--- config.mk ---
export PLATFORM = ihp-sg13g2
export DESIGN_NAME = lsu_mem_arbiter
export DESIGN_NICKNAME = d
export VERILOG_FILES = /design/src/rtl/lsu_mem_arbiter.sv
export SDC_FILE = /design/constraint.sdc
export NUM_CORES = 1
export LEC_CHECK = 0
export ABC_AREA = 0
export BUFFER_PORTS_ARGS = -buffer_cell sg13g2_buf_4
export CORE_ASPECT_RATIO = 1.4
export CORE_MARGIN = 20
export CORE_UTILIZATION = 48
export DETAILED_ROUTE_END_ITERATION = 7
export HOLD_SLACK_MARGIN = 0.15
export MAX_ROUTING_LAYER = Metal4
export PLACE_DENSITY = 0.91
export SYNTH_ARGS = -nofsm -noshare
export SYNTH_HDL_FRONTEND = slang
export SYNTH_SLANG_ARGS = --single-unit
--- constraint.sdc ---
create_clock -name clk_i -period 3.1 [get_ports clk_i]
set_input_delay 0.155 -clock clk_i [delete_from_list [all_inputs] [get_ports clk_i]]
set_output_delay 0.155 -clock clk_i [all_outputs]
set_load 0.05 [all_outputs]
--- src/rtl/lsu_mem_arbiter.sv ---
// Shares the single data-memory port between load issue (LDQ) and store commit (SDQ).
// One transaction in flight; loads win unless the head store is urgent or has been starved.
module lsu_mem_arbiter #(
    parameter int  LDQ_ENTRIES  = 8,
    parameter int  STARVE_LIMIT = 4,
    localparam int IW           = $clog2(LDQ_ENTRIES)
) (
    input  logic          clk_i,
    input  logic          rst_i,
    input  logic          ld_vld_i,
    input  logic [31:0]   ld_addr_i,
    input  logic [IW-1:0] ld_idx_i,
    output logic          ld_issue_en_o,
    input  logic          st_vld_i,
    input  logic          st_urgent_i,
    input  logic [31:0]   st_addr_i,
    input  logic [31:0]   st_data_i,
    input  logic [3:0]    st_be_i,
    output logic          st_grant_o,
    output logic          mem_req_vld_o,
    output logic          mem_req_we_o,
    output logic [31:0]   mem_req_addr_o,
    output logic [31:0]   mem_req_wdata_o,
    output logic [3:0]    mem_req_be_o,
    input  logic          mem_req_rdy_i,
    input  logic          mem_resp_vld_i,
    input  logic [31:0]   mem_resp_rdata_i,
    output logic          ld_wb_vld_o,
    output logic [IW-1:0] ld_wb_idx_o,
    output logic [31:0]   ld_wb_data_o,
    output logic          busy_o
);

    // state | meaning
    // IDLE  | arbitrating; a load or a store may be accepted this cycle
    // REQ   | latched request presented to memory, held until mem_req_rdy_i
    // WAIT  | request taken by memory; waiting for read data or write ack
    typedef enum logic [1:0] {IDLE, REQ, WAIT} state_t;

    localparam int                SCW        = $clog2(STARVE_LIMIT + 1);
    localparam logic [SCW-1:0]    STARVE_MAX = SCW'(STARVE_LIMIT);

    state_t           state_q, state_d;
    logic [SCW-1:0]   starve_cnt_q, starve_cnt_d;
    logic             req_we_q, req_we_d;
    logic [31:0]      req_addr_q, req_addr_d;
    logic [31:0]      req_wdata_q, req_wdata_d;
    logic [3:0]       req_be_q, req_be_d;
    logic [IW-1:0]    req_idx_q, req_idx_d;
    logic             wb_vld_q, wb_vld_d;
    logic [IW-1:0]    wb_idx_q, wb_idx_d;
    logic [31:0]      wb_data_q, wb_data_d;
    logic             st_prio;
    logic             ld_accept;

    always_comb begin
        st_prio       = st_vld_i & (st_urgent_i | (starve_cnt_q == STARVE_MAX));
        // The enable must not look at ld_vld_i: the LDQ derives its valid from it.
        ld_issue_en_o = (state_q == IDLE) & ~st_prio;
        ld_accept     = ld_issue_en_o & ld_vld_i;
        st_grant_o    = (state_q == IDLE) & st_vld_i & ~ld_accept;

        state_d      = state_q;
        starve_cnt_d = starve_cnt_q;
        req_we_d     = req_we_q;
        req_addr_d   = req_addr_q;
        req_wdata_d  = req_wdata_q;
        req_be_d     = req_be_q;
        req_idx_d    = req_idx_q;
        wb_vld_d     = 1'b0;
        wb_idx_d     = wb_idx_q;
        wb_data_d    = wb_data_q;

        case (state_q)
            IDLE: begin
                if (ld_accept) begin
                    state_d    = REQ;
                    req_we_d   = 1'b0;
                    req_addr_d = ld_addr_i;
                    req_idx_d  = ld_idx_i;
                    req_be_d   = 4'hF;
                    if (st_vld_i && starve_cnt_q != STARVE_MAX)
                        starve_cnt_d = starve_cnt_q + SCW'(1);
                end else if (st_vld_i) begin
                    state_d      = REQ;
                    req_we_d     = 1'b1;
                    req_addr_d   = st_addr_i;
                    req_wdata_d  = st_data_i;
                    req_be_d     = st_be_i;
                    starve_cnt_d = '0;
                end
            end
            REQ: begin
                if (mem_req_rdy_i)
                    state_d = WAIT;
            end
            WAIT: begin
                if (mem_resp_vld_i) begin
                    state_d = IDLE;
                    if (!req_we_q) begin
                        wb_vld_d  = 1'b1;
                        wb_idx_d  = req_idx_q;
                        wb_data_d = mem_resp_rdata_i;
                    end
                end
            end
            default: state_d = IDLE;
        endcase

        if (!st_vld_i)
            starve_cnt_d = '0;
    end

    always_ff @(posedge clk_i or posedge rst_i) begin
        if (rst_i) begin
            state_q      <= IDLE;
            starve_cnt_q <= '0;
            req_we_q     <= 1'b0;
            req_addr_q   <= '0;
            req_wdata_q  <= '0;
            req_be_q     <= '0;
            req_idx_q    <= '0;
            wb_vld_q     <= 1'b0;
            wb_idx_q     <= '0;
            wb_data_q    <= '0;
        end else begin
            state_q      <= state_d;
            starve_cnt_q <= starve_cnt_d;
            req_we_q     <= req_we_d;
            req_addr_q   <= req_addr_d;
            req_wdata_q  <= req_wdata_d;
            req_be_q     <= req_be_d;
            req_idx_q    <= req_idx_d;
            wb_vld_q     <= wb_vld_d;
            wb_idx_q     <= wb_idx_d;
            wb_data_q    <= wb_data_d;
        end
    end

    assign mem_req_vld_o   = (state_q == REQ);
    assign mem_req_we_o    = req_we_q;
    assign mem_req_addr_o  = req_addr_q;
    assign mem_req_wdata_o = req_wdata_q;
    assign mem_req_be_o    = req_be_q;
    assign ld_wb_vld_o     = wb_vld_q;
    assign ld_wb_idx_o     = wb_idx_q;
    assign ld_wb_data_o    = wb_data_q;
    assign busy_o          = (state_q != IDLE);

endmodule
==> results of run 1 <==
## flip-flops by register name, summed over array words and instances, names as in the netlist
| register | flops |
|---|---|
| state_q | 2 |
| ld_wb_vld_o | 1 |
| starve_cnt_q | 3 |
| mem_req_addr_o | 32 |
| mem_req_we_o | 1 |
| ld_wb_idx_o | 3 |
| req_idx_q | 3 |
| ld_wb_data_o | 32 |
| mem_req_be_o | 4 |
| mem_req_wdata_o | 32 |
## per-layer routing
layer   wire length, um  track usage  share of wire  up-vias
Metal4             4250      0.04338           0.11        0
Metal3            13400       0.1974           0.36      429
Metal2            19980       0.4517           0.53     2966
Metal5                0            -              0        -
Metal1                -            -              -     2459
## repair_timing
item	CTS	global route
setup buffers	0	0
setup endpoints to repair	0	0
endpoints found under the hold margin	112	0
hold buffers	141	0
## final timing paths
check	from	to	depth (start not counted)	slack [ns]
worst max-delay path	starve_cnt_q[2]	mem_req_addr_o[11]	9	0.77
worst min-delay path	st_urgent_i	mem_req_we_o	5	0.27
worst max register to register	starve_cnt_q[2]	mem_req_addr_o[11]	9	0.77
worst min register to register	ld_wb_data_o[9]	ld_wb_data_o[9]	1	0.32
max in group asynchronous	rst_i	ld_wb_data_o[12]	7	1.41
min in group asynchronous	rst_i	mem_req_be_o[2]	3	0.55
## critical path, cell delays in order, from the launching register on
cell and delay, ns:
dfrbpq_1 0.26, nand2b_1 0.17, o21ai_1 0.14, and3_1 0.23, buf_1 0.19, buf_1 0.21, buf_1 0.24, buf_1 0.25
a21o_1 0.16, dlygate4sd3_1 0.37
## final cells by class
cell class | instances | area (sq um)
flip-flops and latches | 113 | 5536
inverters | 12 | 65.32
multi-input cells | 244 | 2959
clock buffers | 49 | 1504
repair buffers | 445 | 6325
fillers | 375 | 1742
clock inverters | 15 | 81.65
## power by group
part	internal [mW]	switching (mW)	total (mW)
Combinational	1.46	1.96	3.42
Clock	1.54	0.685	2.23
Sequential	2.91	0.354	3.26
## cell usage in the layout, fill, tap and decap left out, types with 16 or more instances in the layout
cell           instances
o21ai_1              104
buf_8                 33
dfrbpq_1             113
mux2_1                71
a21o_1                32
buf_1                 53
buf_16                16
inv_1                 27
dlygate4sd3_1        141
buf_4                250
## cells by family after synthesis
family | after synthesis | synth area share
muxes | 71 | 0.1442
buffers and inverters | 43 | 0.04934
DFF | 113 | 0.6195
and+or+nand+nor | 29 | 0.02782
AOI/OAI and AO/OA | 144 | 0.1592
## metrics by stage
stage	area, sq um	cells	util	hold slack, ns
final	16470	878	0.9044	0.2741
after global routing	16470	878	0.9044	0.2569
after CTS	16470	878	0.9044	0.1964
after detailed placement	12580	673	0.6909	0.2926
after global placement	12580	673	0.6909	0.2701
after floorplan	8936	400	-	0.2359
==> metrics, run 1 <==
Num CTS Buffers=49; fmax=0.4284 GHz; vias=5,854; Skew-Pair Late Insertion Delay=0.37 ns; Worst Path Required=3.34 ns; die area=31,290 sq um; Setup Skew=0.01088 ns; synth warn=1; Port Buffers=250; worst slew pin tran=0.5106 ns; final WL=37.63 mm; worst setup margin=0.7655 ns; RSZ-0062 raised after global routing=false; final hold vios=0; PostCTS Resize Cnt=0; Design Power=8.907 mW; most frequent cell after synthesis=dfrbpq_1; WL/cell=42.85 um; total global routing overflow=0; Vias/cell=6.667; cell area after synthesis=8936 sq um; clock slew seen by the registers of the worst setup and hold paths=0.03 ns; outcome=finished, violations left; sequential area share after synthesis=0.6195; post-synthesis cell type count=19; max-cap violation count=0; max-fanout violation count=1; antenna fix cells=0; maximum vdd ir drop=0.007491 V; first-pass GRT wire length=53.22 mm; GP Congestion=0.7484; pre-CTS WS=1.426 ns; Top-Level Pins=251; Tcrit/Tclk final=0.7531; min-delay worst type=in -> reg; Clock Tree Buf Depth=3; Post-Synthesis Cells=400; initial cell density of the core=0.4906; Leakage=350.1 nW; failing checks=max-fanout violations; count of pins over their slew limit=0; DRC Markers=0; synth cell count leaders=dfrbpq_1 (113), o21ai_1 (104), mux2_1 (71); nets@finish=1,007; vias in the first global route=5,888; initial antenna violation count=0; FP Rows=42; GR Util All Layers=0.2275; top post-synthesis cells by area=dfrbpq_1 (62%), mux2_1 (14%), o21ai_1 (11%), a21o_1 (4.5%), buf_8 (2.1%); area grow syn2layout=84.32%; Vert. Die Dim=201.4 um; Syn Area/Cell=22.34 sq um; antenna violation net count after detailed routing=0; # setup viols final=0; Worst setup SP type=flop; largest net degree at the start of global routing=17; CTS sink cnt=113; syn_nets=542; post-route setup TNS=0 ns; Synth area leader=dfrbpq_1; CP max FO=8; Yosys top cell area share=0.6195; Tap Count=0; CP Class=reg -> reg; dominant synthesized flop cell=dfrbpq_1; DP Wirelength=20.40 mm; clock root buffer=buf_8; Critical Path Sink Type=flop; DRT iter0 DRCs=625; Yosys reg bits=113; ratio of cells with drive above 1 in the final layout=0.3417; Slew headroom=0.7964; power per cell area=540.8 nW/um^2; Detailed Routing Iterations Pass 1=5; H-tree Lvls=5; CTS tree=done; core area=18,210 sq um; Worst EP arrival=2.57 ns; Die Wd=155.3 um; Tmin final=2.334 ns
(Power assumes the default switching activity.)
==> run 2, diff against run 1 <==
--- a/config.mk
+++ b/config.mk
@@ -9,11 +9,11 @@
 export BUFFER_PORTS_ARGS = -buffer_cell sg13g2_buf_4
 export CORE_ASPECT_RATIO = 1.4
 export CORE_MARGIN = 20
-export CORE_UTILIZATION = 48
+export CORE_UTILIZATION = 43
 export DETAILED_ROUTE_END_ITERATION = 7
 export HOLD_SLACK_MARGIN = 0.15
 export MAX_ROUTING_LAYER = Metal4
-export PLACE_DENSITY = 0.91
+export PLACE_DENSITY = 0.86
 export SYNTH_ARGS = -nofsm -noshare
 export SYNTH_HDL_FRONTEND = slang
 export SYNTH_SLANG_ARGS = --single-unit
==> constraint.sdc (replaced) <==
create_clock -name clk_i -period 1.9 [get_ports clk_i]
set_input_delay 0.095 -clock clk_i [delete_from_list [all_inputs] [get_ports clk_i]]
set_output_delay 0.095 -clock clk_i [all_outputs]
set_load 0.05 [all_outputs]
==> run 2 against run 1 <==
Compared with the run above:
- the flow still finishes with violations (max-fanout violations)
- clock power up 60%
- critical endpoint is now mem_req_addr_o[2]
- clock skew fell by 0.00070 ns
- total power increased by 60%
- sequential power is 61% higher
- sequential share of layout area fell by 0.37 points
- die area grew 8.9%
==> metrics, run 2 (same netlist as run 1, synthesis figures left out) <==
initial cell density of the core=0.4424; Leakage=457.0 nW; power per cell area=858.2 nW/um^2; clock slew seen by the registers of the worst setup and hold paths=0.02 ns; nets@finish=1,024; maximum vdd ir drop=0.02397 V; Bufs and invs on worst path=3; worst hold path cell count=1; final WL=32.03 mm; count of pins over their slew limit=0; DRC Markers=0; initial antenna violation count=0; min-delay worst type=reg -> reg; R2R depth=7; ratio of cells with drive above 1 in the final layout=0.3441; Worst path depth=7; Detailed Routing Iterations Pass 1=5; Num CTS Buffers=49; max-fanout violation count=1; area of the multi-input gates=2965 sq um; Filler Cell Count=579; worst-path cell chain=nor2_1 -> nand3b_1 -> buf_1 -> buf_1 -> o21ai_1 -> a21o_1 -> dlygate4sd3_1; Finished Core Util=0.8245; Final Instance Area=16,650 sq um; Worst Path Required=2.14 ns; antenna fix cells=0; worst slew pin tran=0.2871 ns; Vert. Die Dim=210.6 um; antenna violation net count after detailed routing=0; clock root buffer=buf_8; core area=20,200 sq um; CTS sink cnt=113; final hold vios=0; WL/cell=35.79 um; Worst EP arrival=2.00 ns; CP max stage delay=0.36 ns; H-tree Lvls=5; GP Congestion=0.7641; most common cell after layout, fill and taps aside=buf_4; vias in the first global route=5,440; Critical Path Sink Type=flop; first-pass GRT wire length=46.35 mm; FP Rows=44; Area after DPL=12,710 sq um; area grow syn2layout=86.36%; register area=5536 sq um; fmax=0.5673 GHz; post-route setup TNS=0 ns; slowest CP cell=dlygate4sd3_1; Tap Count=0; Slew headroom=0.8855; Top Family by Delay on Critical Path=buffers and inverters; max-cap violation count=0; Worst setup SP type=flop; total global routing overflow=0; CTS tree=done; Vias/cell=5.925; post-CTS setup buffers=0; CP max FO=8; Clock Tree Buf Depth=3; DRT iter0 DRCs=398; RSZ-0062 raised after global routing=false; Tmin final=1.763 ns; CP Class=reg -> reg; Die Wd=161.8 um; Tcrit/Tclk final=0.9278; outcome=finished, violations left; vias=5,303; Setup Skew=0.01018 ns; Top-Level Pins=251; Skew-Pair Late Insertion Delay=0.36 ns; # setup viols final=0; Port Buffers=250; DP Wirelength=20.18 mm; most used cell, CP=buf_1; GR Util All Layers=0.1725; failing checks=max-fanout violations; largest net degree at the start of global routing=17; Design Power=14.29 mW; commonest cells after routing, fill and taps aside=buf_4 (250), dlygate4sd3_1 (144), dfrbpq_1 (113); die area=34,080 sq um
-- run 2: worst paths after layout --
path / slack [ns] / from / to
max in group asynchronous: 0.78 / rst_i / mem_req_addr_o[6]
worst max register to register: 0.14 / state_q[0] / mem_req_addr_o[2]
worst min register to register: 0.30 / state_q[1] / state_q[0]
worst max-delay path: 0.14 / state_q[0] / mem_req_addr_o[2]
min in group asynchronous: 0.39 / rst_i / mem_req_wdata_o[24]
worst min-delay path: 0.30 / state_q[1] / state_q[0]
-- run 2: worst reg2reg max path, delay by kind of cell (launching register included) --
kind,cells,stage delay [ns]
flops,1,0.20
compound gates,2,0.25
simple gates,2,0.44
buf+inv,3,0.76
-- run 2: area by class of cell --
| cell class | count | share of cell area |
|---|---|---|
| timing repair buffer | 462 | 0.3903 |
| clock buffer | 49 | 0.09032 |
| multi-input combinational | 244 | 0.1780 |
| sequential | 113 | 0.3324 |
| inverter | 12 | 0.004031 |
| clock inverter | 15 | 0.004903 |
-- run 2: per-layer routing --
layer   global-route usage  wire length, um  vias up
Metal2              0.3541            18050     2590
Metal1                   -                -     2498
Metal4            0.003964             1575        0
Metal5                   -                0        -
Metal3              0.1624            12400      215
-- run 2: timing repair --
action / 4_1_cts / 5_1_grt
endpoints found under the hold margin: 118 / 0
resized for setup: 0 / 2
hold buffers: 144 / 0
setup endpoints to repair: 0 / 10
-- run 2: report_power, final --
part           total, mW  switching (mW)  internal, mW
logic               5.48            3.06          2.42
registers           5.25           0.512          4.74
clock network       3.56            1.05          2.51
-- run 2: per-stage QoR --
stage	setup slack, ns	cells	hold WS (ns)
after floorplan	0.6070	400	0.1759
after global placement	0.4985	687	0.2641
after detailed placement	0.4328	687	0.2649
after CTS	0.08031	895	0.2879
after global routing	0.03049	895	0.2867
final	0.1372	895	0.2998
==> run 3, diff against run 2 <==
--- a/config.mk
+++ b/config.mk
@@ -11,6 +11,7 @@
 export CORE_MARGIN = 20
 export CORE_UTILIZATION = 43
 export DETAILED_ROUTE_END_ITERATION = 7
+export GPL_TIMING_DRIVEN = 0
 export HOLD_SLACK_MARGIN = 0.15
 export MAX_ROUTING_LAYER = Metal4
 export PLACE_DENSITY = 0.86
==> run 3 against run 2 <==
Compared with the run above:
- the run still ends with max-fanout violations unresolved
- wire length up 7.8%
- largest cell class unchanged
- highest routed layer unchanged
- sequential cell count unchanged
- sequential power about the same
- hold slack better by 0.0058 ns
- largest power group unchanged
- clock-buffer cell count unchanged
- non-clock buffer count up 9
==> metrics, run 3 (same netlist as run 1, synthesis figures left out) <==
Worst EP arrival=2.03 ns; WL/cell=38.21 um; Detailed Routing Iterations Pass 1=4; Metal4 Routed Length=2.016 mm; DRT iter0 DRCs=403; count of pins over their slew limit=0; first-pass GRT wire length=49.81 mm; final hold vios=0; RSZ-0062 raised after global routing=false; commonest cells after routing, fill and taps aside=buf_4 (251), dlygate4sd3_1 (143), dfrbpq_1 (113); Top-Level Pins=251; ratio of cells with drive above 1 in the final layout=0.3551; Vert. Die Dim=210.6 um; DP Cell Count=697; Port Buffers=250; power per cell area=860.7 nW/um^2; worst slew pin tran=0.3006 ns; Critical Path Sink Type=flop; Skew-Pair Late Insertion Delay=0.37 ns; outcome=finished, violations left; die area=34,080 sq um; CTS tree=done; vias=5,552; final WL=34.54 mm; Tmin final=1.799 ns; Metal3 WL=13.04 mm; antenna violation net count after detailed routing=0; area grow syn2layout=88.43%; # setup viols final=0; max-cap violation count=0; antenna fix cells=0; post-CTS setup buffers=0; most common cell after layout, fill and taps aside=buf_4; fmax=0.5559 GHz; pre-CTS WS=0.3166 ns; CP max FO=8; Tcrit/Tclk final=0.9468; Clock Tree Buf Depth=3; CP Class=reg -> reg; Routed Metal2 length=19.49 mm; Num CTS Buffers=49; clock root buffer=buf_8; Tap Count=0; clock slew seen by the registers of the worst setup and hold paths=0.02 ns; Worst Path Required=2.13 ns; max-fanout violation count=1; Worst setup SP type=flop; H-tree Lvls=5; GP Congestion=0.7528; total global routing overflow=0; core area=20,200 sq um; initial antenna violation count=0; Leakage=444.1 nW; Die Wd=161.8 um; vias in the first global route=5,738; nets@finish=1,033; FP Rows=44; Slew headroom=0.8801; GR Util All Layers=0.1870; initial cell density of the core=0.4424; Filler Cell Count=591; Vias/cell=6.142; post-route setup TNS=0 ns; worst setup margin=0.1011 ns; DRC Markers=0; Non-Filler Instances=904; CTS sink cnt=113; DP Wirelength=21.15 mm; maximum vdd ir drop=0.01081 V; min-delay worst type=in -> reg; largest net degree at the start of global routing=17; failing checks=max-fanout violations; Setup Skew=0.01606 ns
==> run 3: area by class of cell <==
class                           instances  area [sq um]  area share
Inverter                               12         67.13    0.003987
Clock inverter                         15         81.65    0.004849
Clock buffer                           49          1504     0.08933
Timing Repair Buffer                  440          6314      0.3750
Sequential cell                       113          5536      0.3288
Buffer                                 31         375.6     0.02231
Multi-Input combinational cell        244          2959      0.1758
==> run 3: repair_timing <==
| item | 4_1_cts | 5_1_grt |
|---|---|---|
| endpoints found under the setup margin | 0 | 19 |
| hold buffers | 143 | 0 |
| resized for setup | 0 | 5 |
| endpoints found under the hold margin | 112 | 0 |
==> run 3: final timing paths <==
kind,startpoint,end,slack [ns],depth (start not counted)
min,st_vld_i,starve_cnt_q[0],0.31,3
max in group asynchronous,rst_i,mem_req_addr_o[13],0.69,6
max reg2reg,starve_cnt_q[1],mem_req_addr_o[17],0.10,10
max,starve_cnt_q[1],mem_req_addr_o[17],0.10,10
min in group asynchronous,rst_i,req_idx_q[2],0.50,4
min reg2reg,state_q[1],state_q[0],0.31,1
==> run 3: critical path, cell delays in order, from the launching register on <==
cell	delay, ns
dfrbpq_1	0.21
nand2b_1	0.10
buf_4	0.09
buf_2	0.12
o21ai_1	0.12
and3_1	0.16
buf_8	0.11
buf_8	0.08
buf_2	0.12
a21o_1	0.15
dlygate4sd3_1	0.40
==> run 3: metal layers <==
layer / share of wire / global-route usage / vias up
Metal1: - / - / 2517
Metal2: 0.56 / 0.3808 / 2780
Metal3: 0.38 / 0.1735 / 255
Metal4: 0.058 / 0.01057 / 0
Metal5: 0 / - / -
==> run 3: through the flow <==
| stage | total power, mW | hold slack (ns) | utilization | area, sq um |
|---|---|---|---|---|
| 4_1_cts | 14.17 | 0.2782 | 0.8332 | 16830 |
| 5_1_grt | 14.90 | 0.2773 | 0.8336 | 16840 |
| 3_5_place_dp | 10.06 | 0.2604 | 0.6391 | 12910 |
| 2_1_floorplan | 8.021 | 0.1759 | - | 8938 |
| 3_3_place_gp | 9.868 | 0.2610 | 0.6222 | 12570 |
| 6_report | 14.49 | 0.3056 | 0.8336 | 16840 |
==> run 3: report_power, final <==
group / total, mW / switching (mW) / internal [mW]
logic: 5.63 / 3.15 / 2.49
clock network: 3.60 / 1.08 / 2.52
registers: 5.26 / 0.523 / 4.74
total: 14.5 / 4.75 / 9.74
